--- src/rtl/ctrl_pipeline.sv ---
// Control-path pipeline registers (ID/EX, EX/MEM, MEM/WB) with load-use stall,
// branch/jump squash and EX operand forwarding selects.

package ctrl_pipeline_pkg;

  typedef enum logic [2:0] {
    BR_NOP, BR_EQ, BR_NE, BR_LT, BR_GE, BR_LTU, BR_GEU
  } comp_op_t;

  typedef enum logic [1:0] {
    WRSRC_ALURES, WRSRC_MEMREAD, WRSRC_PCINC
  } reg_wr_src_t;

  typedef enum logic [1:0] {
    SRC1_REG1, SRC1_PC, SRC1_ZERO
  } alu_src1_t;

  typedef enum logic [1:0] {
    SRC2_REG2, SRC2_IMM, SRC2_FOUR
  } alu_src2_t;

  typedef enum logic [3:0] {
    ALU_NOP, ALU_ADD, ALU_SUB, ALU_AND, ALU_OR, ALU_XOR, ALU_SLL, ALU_SRL,
    ALU_SRA, ALU_SLT, ALU_SLTU, ALU_LUI
  } alu_op_t;

endpackage

module ctrl_pipeline
  import ctrl_pipeline_pkg::*;
#(
  parameter int unsigned REG_AW = 5
) (
  input  logic              clk,
  input  logic              rst,

  input  logic              id_valid,
  input  logic              id_reg_do_write,
  input  logic              id_mem_do_write,
  input  logic              id_mem_read,
  input  logic              id_do_branch,
  input  logic              id_do_jump,
  input  comp_op_t          id_comp_ctrl,
  input  reg_wr_src_t       id_reg_wr_src,
  input  alu_src1_t         id_alu_op1,
  input  alu_src2_t         id_alu_op2,
  input  alu_op_t           id_alu_ctrl,
  input  logic [REG_AW-1:0] id_rs1,
  input  logic [REG_AW-1:0] id_rs2,
  input  logic [REG_AW-1:0] id_rd,

  input  logic              ex_take_branch,

  output logic              ex_valid,
  output logic              ex_do_branch,
  output logic              ex_do_jump,
  output comp_op_t          ex_comp_ctrl,
  output alu_src1_t         ex_alu_op1,
  output alu_src2_t         ex_alu_op2,
  output alu_op_t           ex_alu_ctrl,
  output logic [REG_AW-1:0] ex_rd,

  output logic              mem_valid,
  output logic              mem_reg_do_write,
  output logic              mem_mem_do_write,
  output logic              mem_mem_read,
  output reg_wr_src_t       mem_reg_wr_src,
  output logic [REG_AW-1:0] mem_rd,

  output logic              wb_valid,
  output logic              wb_reg_do_write,
  output reg_wr_src_t       wb_reg_wr_src,
  output logic [REG_AW-1:0] wb_rd,

  output logic              stall_fetch,
  output logic              flush_if_id,
  output logic              pc_redirect,
  output logic [1:0]        fwd_a,
  output logic [1:0]        fwd_b
);

  typedef struct packed {
    logic              valid;
    logic              reg_do_write;
    logic              mem_do_write;
    logic              mem_read;
    logic              do_branch;
    logic              do_jump;
    comp_op_t          comp_ctrl;
    reg_wr_src_t       reg_wr_src;
    alu_src1_t         alu_op1;
    alu_src2_t         alu_op2;
    alu_op_t           alu_ctrl;
    logic [REG_AW-1:0] rs1;
    logic [REG_AW-1:0] rs2;
    logic [REG_AW-1:0] rd;
  } ex_stage_t;

  typedef struct packed {
    logic              valid;
    logic              reg_do_write;
    logic              mem_do_write;
    logic              mem_read;
    reg_wr_src_t       reg_wr_src;
    logic [REG_AW-1:0] rd;
  } mem_stage_t;

  typedef struct packed {
    logic              valid;
    logic              reg_do_write;
    reg_wr_src_t       reg_wr_src;
    logic [REG_AW-1:0] rd;
  } wb_stage_t;

  localparam ex_stage_t ExBubble = '{
    valid:        1'b0,
    reg_do_write: 1'b0,
    mem_do_write: 1'b0,
    mem_read:     1'b0,
    do_branch:    1'b0,
    do_jump:      1'b0,
    comp_ctrl:    BR_NOP,
    reg_wr_src:   WRSRC_ALURES,
    alu_op1:      SRC1_REG1,
    alu_op2:      SRC2_REG2,
    alu_ctrl:     ALU_NOP,
    rs1:          '0,
    rs2:          '0,
    rd:           '0
  };

  localparam mem_stage_t MemBubble = '{
    valid:        1'b0,
    reg_do_write: 1'b0,
    mem_do_write: 1'b0,
    mem_read:     1'b0,
    reg_wr_src:   WRSRC_ALURES,
    rd:           '0
  };

  localparam wb_stage_t WbBubble = '{
    valid:        1'b0,
    reg_do_write: 1'b0,
    reg_wr_src:   WRSRC_ALURES,
    rd:           '0
  };

  ex_stage_t  ex_q,  ex_d;
  mem_stage_t mem_q, mem_d;
  wb_stage_t  wb_q,  wb_d;

  logic flush;
  logic load_use;

  // Hazard detection works on the instruction currently in EX.
  always_comb begin
    flush    = ex_q.valid & ((ex_q.do_branch & ex_take_branch) | ex_q.do_jump);
    load_use = id_valid & ex_q.valid & ex_q.mem_read & (ex_q.rd != '0) &
               ((ex_q.rd == id_rs1) | (ex_q.rd == id_rs2));
  end

  always_comb begin
    ex_d = ExBubble;
    if (!(flush || load_use || !id_valid)) begin
      ex_d.valid        = 1'b1;
      ex_d.reg_do_write = id_reg_do_write;
      ex_d.mem_do_write = id_mem_do_write;
      ex_d.mem_read     = id_mem_read;
      ex_d.do_branch    = id_do_branch;
      ex_d.do_jump      = id_do_jump;
      ex_d.comp_ctrl    = id_comp_ctrl;
      ex_d.reg_wr_src   = id_reg_wr_src;
      ex_d.alu_op1      = id_alu_op1;
      ex_d.alu_op2      = id_alu_op2;
      ex_d.alu_ctrl     = id_alu_ctrl;
      ex_d.rs1          = id_rs1;
      ex_d.rs2          = id_rs2;
      ex_d.rd           = id_rd;
    end
  end

  always_comb begin
    mem_d = '{
      valid:        ex_q.valid,
      reg_do_write: ex_q.reg_do_write,
      mem_do_write: ex_q.mem_do_write,
      mem_read:     ex_q.mem_read,
      reg_wr_src:   ex_q.reg_wr_src,
      rd:           ex_q.rd
    };
    wb_d = '{
      valid:        mem_q.valid,
      reg_do_write: mem_q.reg_do_write,
      reg_wr_src:   mem_q.reg_wr_src,
      rd:           mem_q.rd
    };
  end

  always_ff @(posedge clk) begin
    if (rst) begin
      ex_q  <= ExBubble;
      mem_q <= MemBubble;
      wb_q  <= WbBubble;
    end else begin
      ex_q  <= ex_d;
      mem_q <= mem_d;
      wb_q  <= wb_d;
    end
  end

  // MEM is the younger producer, so it wins over WB.
  logic mem_fwd_ok, wb_fwd_ok;

  always_comb begin
    mem_fwd_ok = mem_q.valid & mem_q.reg_do_write & (mem_q.rd != '0);
    wb_fwd_ok  = wb_q.valid & wb_q.reg_do_write & (wb_q.rd != '0);

    fwd_a = 2'b00;
    if (mem_fwd_ok && (mem_q.rd == ex_q.rs1)) begin
      fwd_a = 2'b01;
    end else if (wb_fwd_ok && (wb_q.rd == ex_q.rs1)) begin
      fwd_a = 2'b10;
    end

    fwd_b = 2'b00;
    if (mem_fwd_ok && (mem_q.rd == ex_q.rs2)) begin
      fwd_b = 2'b01;
    end else if (wb_fwd_ok && (wb_q.rd == ex_q.rs2)) begin
      fwd_b = 2'b10;
    end
  end

  always_comb begin
    stall_fetch = load_use & ~flush;
    flush_if_id = flush;
    pc_redirect = flush;
  end

  assign ex_valid         = ex_q.valid;
  assign ex_do_branch     = ex_q.do_branch;
  assign ex_do_jump       = ex_q.do_jump;
  assign ex_comp_ctrl     = ex_q.comp_ctrl;
  assign ex_alu_op1       = ex_q.alu_op1;
  assign ex_alu_op2       = ex_q.alu_op2;
  assign ex_alu_ctrl      = ex_q.alu_ctrl;
  assign ex_rd            = ex_q.rd;

  assign mem_valid        = mem_q.valid;
  assign mem_reg_do_write = mem_q.reg_do_write;
  assign mem_mem_do_write = mem_q.mem_do_write;
  assign mem_mem_read     = mem_q.mem_read;
  assign mem_reg_wr_src   = mem_q.reg_wr_src;
  assign mem_rd           = mem_q.rd;

  assign wb_valid         = wb_q.valid;
  assign wb_reg_do_write  = wb_q.reg_do_write;
  assign wb_reg_wr_src    = wb_q.reg_wr_src;
  assign wb_rd            = wb_q.rd;

endmodule

--- config.mk ---
export PLATFORM = ihp-sg13g2
export DESIGN_NAME = ctrl_pipeline
export DESIGN_NICKNAME = d
export VERILOG_FILES = /design/src/rtl/ctrl_pipeline.sv
export SDC_FILE = /design/constraint.sdc
export NUM_CORES = 1
export LEC_CHECK = 0
export ABC_AREA = 1
export BUFFER_PORTS_ARGS = -buffer_cell sg13g2_buf_4
export CAP_MARGIN = 20
export CORE_ASPECT_RATIO = 1.25
export CORE_MARGIN = 17
export CORE_UTILIZATION = 55
export DETAILED_ROUTE_END_ITERATION = 16
export GPL_TIMING_DRIVEN = 0
export HOLD_SLACK_MARGIN = 0.12
export PLACE_DENSITY = 0.87
export SLEW_MARGIN = 25
export SYNTH_ARGS = -nofsm -noshare
export SYNTH_HDL_FRONTEND = slang
export SYNTH_SLANG_ARGS = --single-unit
export TNS_END_PERCENT = 50
--- constraint.sdc ---
create_clock -name clk -period 1.34 [get_ports clk]
set_input_delay 0.067 -clock clk [delete_from_list [all_inputs] [get_ports clk]]
set_output_delay 0.067 -clock clk [all_outputs]
set_load 0.01 [all_outputs]
==> results of run 1 <==
cells in the final DEF, fill, tap and decap left out:
| cell type | instances |
|---|---|
| inv_1 | 7 |
| buf_8 | 3 |
| nand3_1 | 6 |
| nor3_1 | 8 |
| nor2_1 | 9 |
| dlygate4sd3_1 | 35 |
| inv_2 | 1 |
| nor2_2 | 3 |
| dfrbpq_1 | 49 |
| xnor2_1 | 21 |
| dfrbpq_2 | 5 |
| tiehi | 54 |
| nand2_2 | 6 |
| buf_1 | 25 |
| nand4_1 | 2 |
| buf_2 | 2 |
| xor2_1 | 9 |
| buf_4 | 91 |
| nor2b_2 | 29 |
| nor2b_1 | 21 |
| a21oi_1 | 2 |
| nand2_1 | 5 |
timing repair:
item	in CTS	in global routing
endpoints found under the hold margin	37	1
resized for setup	0	12
setup endpoints to repair	0	29
setup buffers	0	5
hold buffers	35	1
synthesized netlist by cell type (all sizes together):
cell     n  area [um2]
dfrbpq  54        2645
nor2b   50       558.8
buf     22       208.7
xnor2   21       304.8
nor2    12       94.35
nand2   11       97.98
xor2     9       130.6
nor3     8       72.58
inv      6       34.47
nand3    6       54.43
a21oi    2       18.14
nand4    2       21.77
tiehi    1       7.258
per-stage QoR:
step / util [%] / instance area [um2] / hold slack (ns) / setup slack [ns] / total power, mW
floorplan: - / 4634 / 0.1571 / 0.4287 / 2.430
global placement: 78.77 / 5824 / 0.2211 / 0.3072 / 2.552
detailed placement: 79.26 / 5861 / 0.2218 / 0.02197 / 2.565
CTS: 88.91 / 6574 / 0.1332 / 0.003061 / 3.191
global route: 89.47 / 6615 / 0.2916 / -0.07249 / 3.353
finish: 89.47 / 6615 / 0.2770 / 0.03351 / 3.274
layer usage:
layer | wire length, um | track usage [%] | vias up
Metal4 | 444 | 0.8475 | 2
Metal5 | 14 | 0 | -
Metal1 | - | - | 992
Metal3 | 4220 | 13.43 | 65
Metal2 | 7193 | 29.06 | 1011
worst max-delay path, delay by kind of cell, from the launching register on:
kind / cells / cell delay (ns)
simple gates: 5 / 0.65
flops: 1 / 0.26
buf+inv: 1 / 0.09
power groups by stage:
stage / sequential (mW) / combinational (mW) / clock (mW)
floorplan: 2.29 / 0.145 / 0
global placement: 2.29 / 0.266 / 0
detailed placement: 2.29 / 0.277 / 0
CTS: 2.26 / 0.342 / 0.590
global route: 2.26 / 0.401 / 0.690
finish: 2.26 / 0.377 / 0.636
logic make-up after synthesis:
logic type             count (synthesis)  synth area share [%]
AND/OR/NAND/NOR                       89                 21.18
flip-flops                            54                 62.25
XOR/XNOR                              30                 10.25
buffers and inverters                 28                 5.722
AO/OA/AOI/OAI                          2                0.4270
other                                  1                0.1708
final timing paths:
path,end,slack (ns),cells after the start
worst max register to register,ex_q[12],0.04,11
worst max-delay path,fwd_a[1],0.03,6
worst min register to register,mem_mem_do_write,0.28,1
worst min-delay path,mem_mem_do_write,0.28,1
registers in the layout, indices dropped and copies added, names as in the netlist:
signal / cells
ex_rd: 5
mem_mem_do_write: 1
mem_mem_read: 1
ex_alu_op2: 2
wb_rd: 5
ex_alu_op1: 2
wb_valid: 1
mem_reg_do_write: 1
ex_comp_ctrl: 3
mem_rd: 5
ex_do_jump: 1
ex_valid: 1
ex_q: 15
mem_valid: 1
wb_reg_do_write: 1
wb_reg_wr_src: 2
mem_reg_wr_src: 2
ex_do_branch: 1
ex_alu_ctrl: 4
cell type report:
cell class / instances / area share (%)
clock buffer: 9 / 1.975
inverter: 6 / 0.5211
multi-input combinational: 121 / 20.57
sequential: 54 / 40.13
tie: 54 / 5.924
buffer: 22 / 3.154
timing repair buffer: 125 / 27.56
clock inverter: 2 / 0.1646
==> key figures, run 1 <==
Status
  – Status: complete, no violations

Timing
  – Max-fanout violation count: 0
  – Fin Setup TNS: 0 ns
  – Final hold vios: 0
  – Max Transition Viols Final: 0
  – Setup violators final: 0
  – Max Clock Skew: 0.01390 ns
  – Worst relative slew slack: 90.03%
  – Fin crit share: 97.50%
  – Max Fclk: approximately 770 MHz
  – Final min period: 1.306 ns
  – RSZ-0062 raised after global routing: true
  – Worst-Margin Slew: 0.2500 ns

Clock network
  – CTS Root Cell: buf_4
  – CTS sink cnt: 54
  – CTS tree: built
  – TritonCTS Buffers: 9
  – Max Root-Sink Buffers: 2
  – H-tree levels: 3
  – Clock slew at reported path FFs: 0.05 ns
  – Clock Latency Late Sink: 0.25 ns

Power
  – Int Pwr: 2.716 mW
  – Power per cell area: 495.0 nW/um2
  – Comb pwr share: 11.5%
  – VDD IR-drop max: ~0.0062 V
  – Psw: 0.5579 mW
  – Leak: 120.6 nW
  – Clock power share: 19.4%
  – Sequential share of power: 69.1%
  – Switching part of the total: between 10% and 20%

Place
  – Routability cong.: roughly 0.56
  – Placed Instances: 344
  – Placed wire-length estimate: approximately 6.4 mm
  – PortBufs: 82

Drt
  – Iter 0 DRT Violations: around 170
  – ANT nets after route: 0
  – DR vias/cell: 5.267
  – First-pass iteration count of the detailed router: 4
  – Final WL: 11.87 mm
  – Wire per inst: 30.21 um
  – Drt drc: 0
  – Via count: 2070

Global routing
  – First-pass GRT wire length: 16.15 mm
  – Largest net degree at the start of global routing: 9
  – Initial antenna violation count: 0
  – Total GRT Usage: 10.39%
  – Grt total ovfl: 0
  – Vias in the first global route: approximately 2100

Final layout
  – Layout Cells excl Fill: between 300 and 400
  – FF+latch area: between 2000 and 3000 um2
  – Area occupied by multi-input gates: about 1400 um2
  – Fillers: 198
  – Final nets: 430
  – Ant. Diodes: 0
  – Layout cell share with drive strength beyond 1: approximately 36%
  – Syn-to-layout area delta: 55.68%

Floorplanning
  – Initial Util: 57.47%
  – Site Rows: 25
  – Well Taps: 0
  – Core area: 7394 um2
  – Die Height: 132.3 um
  – Num ports: just over 80
  – Die area: around 15000 um2
  – Die X: 112.6 um

Synth
  – Mapped cell area: 4249 um2
  – Seq/Total Area, Yosys: 62.25%
  – Netlist cell types: 18
  – Avg Inst Size Synth: 20.83 um2
  – Yosys synthesis warning count: 1
  – Syn Inst Count: 204
  – Number of synthesized register bits: 54

Setup path
  – Crit Path Class: reg2out
  – Startpoint types: flip-flop
  – Critical Path RT: 1.27 ns
  – CP Data Arrival Time: ~1.2 ns
  – Crit path from: mem_rd[4]
  – Largest stage delay, worst path: 0.26 ns
  – Worst flop-to-flop path startpoint: ex_rd[0]
  – Worst-path maximum fanout: 5
  – Crit-path slowest cell: dfrbpq_1
  – CP cell instances: nor3_1 -> nand3_1 -> nand3_1 -> nor3_1 -> nor2_1 -> buf_4
  – Crit end category: output port

Run
  – Max Cap Viol: 0

Hold path
  – HP Start: ex_q[31]
  – Worst min path class: reg2reg
Note: power is estimated with default switching activity, not from simulation.
==> run 2, diff against run 1 <==
CORE_UTILIZATION = 50   (was 55)
PLACE_DENSITY = 0.8   (was 0.87)
==> run 2 against run 1 <==
Global-route usage is 2.2 points lower. Largest power group unchanged. Non-clock buffer count fell by 2. Final area fell by 0.16%. Sequential power hardly changed. Total power decreased by 2.4%. Register-to-register slack better by 0.07 ns. Largest cell class unchanged. Critical endpoint is now ex_do_branch. First-iteration DRC count shrank 50%. Cell count fell by 0.51%.
==> key figures, run 2 (same netlist as run 1, synthesis figures left out) <==
Status
  – Status: complete, no violations

Power
  – Power per cell area: 483.8 nW/um2 (-2.3%)
  – VDD IR-drop max: 0.002905 V (-53%)
  – Sequential share of power: 70.8% (+1.7 points)
  – Clock power share: 18.1% (-1.3 points)
  – Leak: 156.8 nW (+30%)
  – Overall Power: 3.195 mW (-2.4%)
  – Switching part of the total: 14.94% (-2.1 points)
  – Psw: 0.4773 mW (-14%)
  – Int Pwr: 2.717 mW (about the same)
  – Comb pwr share: 11.1% (-0.4 points)

Clock network
  – Clock slew at reported path FFs: 0.05 ns (about the same)
  – CTS tree: built
  – CTS sink cnt: 54 (unchanged)
  – H-tree levels: 3 (unchanged)
  – Clock Latency Late Sink: 0.23 ns (-0.02 ns)
  – TritonCTS Buffers: 9 (unchanged)
  – Max Root-Sink Buffers: 2 (unchanged)
  – CTS Root Cell: buf_4

Timing
  – Max Transition Viols Final: 0 (unchanged)
  – Final min period: 1.267 ns (-0.03959 ns)
  – Max Clock Skew: 0.005778 ns (-0.008118 ns)
  – Max Fclk: 789.3 MHz (+3.1%)
  – Worst-Margin Slew: 0.2025 ns (-0.04746 ns)
  – Setup violators final: 0 (unchanged)
  – Worst relative slew slack: 91.92% (+1.9 points)
  – Hold_ws: 0.1518 ns (-0.1252 ns)
  – Fin crit share: 94.54% (-3.0 points)
  – Max-fanout violation count: 0 (unchanged)
  – Fin Setup TNS: 0 ns (unchanged)
  – RSZ-0062 raised after global routing: false
  – Final hold vios: 0 (unchanged)

Setup path
  – Worst-path maximum fanout: 8 (+3)
  – Largest stage delay, worst path: 0.36 ns (+0.10 ns)
  – Crit path from: id_rs1[0]
  – Critical Path RT: 1.46 ns (+0.19 ns)
  – CP cell instances: dlygate4sd3_1 -> buf_4 -> xnor2_1 -> nand2_2 -> nor2_2 -> nand2_2 -> nand2_2 -> nand2_2 -> nand2_2 -> buf_2 -> buf_8 -> buf_4 -> nor2b_2
  – Crit end category: flip-flop
  – Worst Setup EP: ex_do_branch
  – Crit-path slowest cell: dlygate4sd3_1
  – Worst flop-to-flop path startpoint: ex_rd[1]
  – Startpoint types: input port
  – WP depth: 13 (+7)
  – R2R depth: 11 (unchanged)
  – CP Data Arrival Time: 1.39 ns (+0.15 ns)
  – CP top delay family: buffers and inverters
  – Most frequent CP cell: nand2_2
  – Crit Path Class: in2reg
  – Reg-to-reg slack, setup: 0.11 ns (+0.07 ns)
  – Worst Path Buf+Inv: 5 (+4)
  – R2r endpoint: ex_do_branch

Floorplanning
  – Die area: 15960 um2 (+7.2%)
  – Well Taps: 0 (unchanged)
  – Num ports: 83 (unchanged)
  – Initial Util: 52.68% (-4.8 points)
  – Die Height: 137.1 um (+3.6%)
  – Core area: 8067 um2 (+9.1%)
  – Die X: 116.5 um (+3.4%)
  – Site Rows: 26 (+4.0%)

Place
  – Placed wire-length estimate: 6.112 mm (-4.4%)
  – PortBufs: 82 (unchanged)
  – Routability cong.: 0.5607 (+0.50%)

Final layout
  – Final nets: 428 (-0.47%)
  – Biggest register: ex_q
  – Syn-to-layout area delta: 55.42%
  – Layout cell share with drive strength beyond 1: 35.81% (+0.18 points)
  – Max FFs per register: 15 (unchanged)
  – Most frequent cells in the layout: buf_4 (92), tiehi (54), dfrbpq_1 (51)
  – Most common cell after layout, fill and taps aside: buf_4
  – Ant. Diodes: 0 (unchanged)
  – Fillers: 288 (+45%)

Global routing
  – First-pass GRT wire length: 14.23 mm (-12%)
  – Initial antenna violation count: 0 (unchanged)
  – Largest net degree at the start of global routing: 9 (unchanged)
  – Total GRT Usage: 8.181% (-2.2 points)
  – Grt total ovfl: 0 (unchanged)
  – Vias in the first global route: 1962 (-8.5%)

Drt
  – Iter 0 DRT Violations: 86 (-50%)
  – Final WL: 9.034 mm (-24%)
  – First-pass iteration count of the detailed router: 4 (unchanged)
  – Via count: 1783 (-14%)
  – ANT nets after route: 0 (unchanged)
  – Wire per inst: 23.10 um (-24%)
  – Drt drc: 0 (unchanged)
  – DR vias/cell: 4.560 (-13%)

Run
  – Max Cap Viol: 0 (unchanged)

Hold path
  – Worst min path class: in2reg
## run 2: layer usage
| metal | GRT usage [%] | routed length [um] |
|---|---|---|
| Metal5 | 0 | 0 |
| Metal4 | 0.2925 | 205 |
| Metal3 | 10.54 | 3328 |
| Metal2 | 23.63 | 5500 |
## run 2: worst reg2reg max path, delay by kind of cell (launching register included)
| kind | cells | stage delay, ns |
|---|---|---|
| xor+xnor | 1 | 0.12 |
| flops | 1 | 0.26 |
| buf+inv | 3 | 0.31 |
| simple gates | 7 | 0.43 |
## run 2: cell type report
cell class	instances	area, um2	share of cell area, %
tie cells	54	391.9	5.934
clock buffers	9	130.6	1.978
flip-flops and latches	54	2651	40.14
repair buffers	123	1816	27.50
plain buffers	22	208.7	3.159
inverters	6	34.47	0.5220
multi-input cells	121	1361	20.60
clock inverters	2	10.89	0.1648
## run 2: worst min path at each step
stage	end	startpoint	depth (start not counted)	slack [ns]
after floorplan	ex_alu_op1[0]	id_alu_op1[0]	1	0.16
after global placement	ex_comp_ctrl[1]	id_comp_ctrl[1]	2	0.22
after detailed placement	ex_comp_ctrl[0]	id_comp_ctrl[0]	2	0.22
after CTS	ex_alu_op1[0]	id_valid	5	0.14
after global routing	ex_comp_ctrl[1]	id_valid	5	0.15
final	ex_comp_ctrl[1]	id_valid	5	0.15
## run 2: power by group through the flow
stage               Sequential [mW]  Clock (mW)  Combinational (mW)
finish                         2.26       0.580               0.355
global route                   2.26       0.660               0.382
CTS                            2.26       0.601               0.341
detailed placement             2.29           0               0.275
global placement               2.29           0               0.267
floorplan                      2.29           0               0.145
## run 2: timing repair
action,CTS,global route
setup endpoints to repair,0,26
setup buffers,0,1
hold endpoints to repair,37,0
resized for setup,0,10
hold buffers,36,0
## run 2: through the flow
stage	area [um2]	util (%)	cells	worst slack [ns]
finish	6604	81.87	391	0.07310
detailed placement	5861	72.65	344	0.02873
CTS	6590	81.69	391	0.01789
floorplan	4634	-	257	0.4287
global route	6604	81.87	391	0.02208
global placement	5824	72.20	339	0.2984
==> run 3, diff against run 2 <==
MAX_ROUTING_LAYER = Metal4   (was not set)
==> run 3 against run 2 <==
Clock-buffer cell count is the same. Clock power barely moved. Non-clock buffer count stayed put. Largest power group unchanged. Critical path depth unchanged.
==> key figures, run 3 (same netlist as run 1, synthesis figures left out) <==
Status
  – Status: complete, no violations

Global routing
  – Vias in the first global route: 1968 (+0.31%)
  – Largest net degree at the start of global routing: 9 (unchanged)
  – Total GRT Usage: 11.42% (+3.2 points)
  – First-pass GRT wire length: 14.33 mm (+0.71%)
  – Grt total ovfl: 0 (unchanged)
  – Initial antenna violation count: 0 (unchanged)

Clock network
  – CTS tree: built
  – TritonCTS Buffers: 9 (unchanged)
  – Clock slew at reported path FFs: 0.05 ns (about the same)
  – CTS Root Cell: buf_4
  – CTS sink cnt: 54 (unchanged)
  – H-tree levels: 3 (unchanged)
  – Max Root-Sink Buffers: 2 (unchanged)
  – Clock Latency Late Sink: 0.23 ns (about the same)

Setup path
  – Worst Setup EP: ex_do_branch
  – Worst Path Buf+Inv: 5 (unchanged)
  – CP cell instances: dlygate4sd3_1 -> buf_4 -> xnor2_1 -> nand2_2 -> nor2_2 -> nand2_2 -> nand2_2 -> nand2_2 -> nand2_2 -> buf_2 -> buf_8 -> buf_4 -> nor2b_2
  – Worst flop-to-flop path startpoint: ex_rd[1]
  – Most frequent CP cell: nand2_2
  – CP Data Arrival Time: 1.39 ns (about the same)
  – Crit Path Class: in2reg
  – Largest stage delay, worst path: 0.36 ns (about the same)
  – Crit path from: id_rs1[4]
  – R2R depth: 11 (unchanged)
  – Crit end category: flip-flop
  – Critical Path RT: 1.46 ns (about the same)
  – Crit-path slowest cell: dlygate4sd3_1
  – R2r endpoint: ex_do_branch
  – CP top delay family: buffers and inverters
  – Startpoint types: input port
  – Worst-path maximum fanout: 8 (unchanged)
  – Reg-to-reg slack, setup: 0.12 ns (about the same)
  – WP depth: 13 (unchanged)

Timing
  – Fin crit share: 94.76% (+0.21 points)
  – Setup violators final: 0 (unchanged)
  – Max Transition Viols Final: 0 (unchanged)
  – Worst relative slew slack: 92.13% (+0.20 points)
  – Worst-Margin Slew: 0.1974 ns (-0.005111 ns)
  – Fin Setup TNS: 0 ns (unchanged)
  – Max Fclk: 787.6 MHz (-0.22%)
  – Final min period: 1.270 ns (+0.002828 ns)
  – Max-fanout violation count: 0 (unchanged)
  – RSZ-0062 raised after global routing: false
  – Max Clock Skew: 0.005598 ns (-0.0001805 ns)
  – Final hold vios: 0 (unchanged)

Drt
  – DRT Metal2 WL: 5.452 mm (-0.87%)
  – First-pass iteration count of the detailed router: 4 (unchanged)
  – Iter 0 DRT Violations: 115 (+34%)
  – ANT nets after route: 0 (unchanged)
  – Drt drc: 0 (unchanged)
  – DR vias/cell: 4.568 (+0.17%)
  – Wire per inst: 23.12 um (about the same)
  – WL Metal3: 3.270 mm (-1.7%)
  – Metal4 WL: 315 um (+54%)
  – Final WL: 9.038 mm (about the same)
  – Via count: 1786 (+0.17%)

Floorplanning
  – Die Height: 137.1 um (unchanged)
  – Well Taps: 0 (unchanged)
  – Initial Util: 52.68% (unchanged)
  – Die area: 15960 um2 (unchanged)
  – Num ports: 83 (unchanged)
  – Die X: 116.5 um (unchanged)
  – Core area: 8067 um2 (unchanged)
  – Site Rows: 26 (unchanged)

Power
  – Psw: 0.4769 mW (about the same)
  – Int Pwr: 2.717 mW (about the same)
  – Power per cell area: 483.7 nW/um2 (about the same)
  – Sequential share of power: 70.8% (about the same)
  – Comb pwr share: 11.1% (about the same)
  – VDD IR-drop max: 0.002904 V (about the same)
  – Clock power share: 18.1% (about the same)
  – Leak: 156.8 nW (unchanged)
  – Overall Power: 3.195 mW (about the same)
  – Switching part of the total: 14.93% (about the same)

Run
  – Max Cap Viol: 0 (unchanged)

Place
  – Placed wire-length estimate: 6.112 mm (unchanged)
  – PortBufs: 82 (unchanged)
  – Routability cong.: 0.7027 (+25%)

Final layout
  – Ant. Diodes: 0 (unchanged)
  – FF+latch area: 2651 um2 (unchanged)
  – Layout cell share with drive strength beyond 1: 35.81% (unchanged)
  – Fillers: 288 (unchanged)
  – Most common cell after layout, fill and taps aside: buf_4
  – Area occupied by multi-input gates: 1361 um2 (unchanged)
  – Syn-to-layout area delta: 55.42% (unchanged)
  – Max FFs per register: 15 (unchanged)
  – Biggest register: ex_q
  – Most frequent cells in the layout: buf_4 (92), tiehi (54), dfrbpq_1 (51)
  – Final nets: 428 (unchanged)

Hold path
  – Worst min path class: in2reg
[run 3: what timing repair did]
item                       in CTS  in global routing
gates resized for setup         0                 10
setup buffers                   0                  1
hold endpoints to repair       37                  0
setup endpoints to repair       0                 26
hold buffers                   36                  0
[run 3: how the worst min path moves through the flow]
| stage | startpoint | end | slack (ns) | cells past startpoint |
|---|---|---|---|---|
| finish | id_valid | ex_comp_ctrl[1] | 0.16 | 5 |
| floorplan | id_alu_op1[0] | ex_alu_op1[0] | 0.16 | 1 |
| CTS | id_valid | ex_alu_op1[0] | 0.14 | 5 |
| global route | id_valid | ex_comp_ctrl[1] | 0.16 | 5 |
| global placement | id_comp_ctrl[1] | ex_comp_ctrl[1] | 0.22 | 2 |
| detailed placement | id_comp_ctrl[0] | ex_comp_ctrl[0] | 0.22 | 2 |
[run 3: final cells by class]
cell class	instances	share of cell area, %
multi-input combinational	121	20.60
tie	54	5.934
sequential	54	40.14
clock inverter	2	0.1648
buffer	22	3.159
inverter	6	0.5220
timing repair buffer	123	27.50
clock buffer	9	1.978
[run 3: routing by layer]
metal / share of wire [%] / global-route usage [%]
Metal3: 36 / 10.51
Metal2: 60 / 23.75
Metal4: 3.5 / 0.2925
Metal5: 0 / -
[run 3: worst reg2reg max path, stage delays in order, from the launching register on]
cell	delay (ns)
dfrbpq_1	0.26
xnor2_1	0.12
nand2_1	0.07
nor2_2	0.06
nand2_2	0.05
nand2_2	0.04
nand2_2	0.06
nand2_2	0.10
buf_2	0.11
buf_8	0.07
buf_4	0.13
nor2b_2	0.05
[run 3: per-stage QoR]
stage	worst slack, ns	utilization [%]	instances	hold WS [ns]	instance area [um2]
global route	0.02046	81.87	391	0.1557	6604
CTS	0.01789	81.69	391	0.1390	6590
floorplan	0.4287	-	257	0.1571	4634
global placement	0.2984	72.20	339	0.2206	5824
detailed placement	0.02873	72.65	344	0.2217	5861
finish	0.07028	81.87	391	0.1570	6604
[run 3: power by group through the flow]
stage	combinational, mW	clock (mW)	sequential (mW)
after floorplan	0.145	0	2.29
after global placement	0.267	0	2.29
after detailed placement	0.275	0	2.29
after CTS	0.341	0.601	2.26
after global routing	0.382	0.660	2.26
final	0.355	0.579	2.26
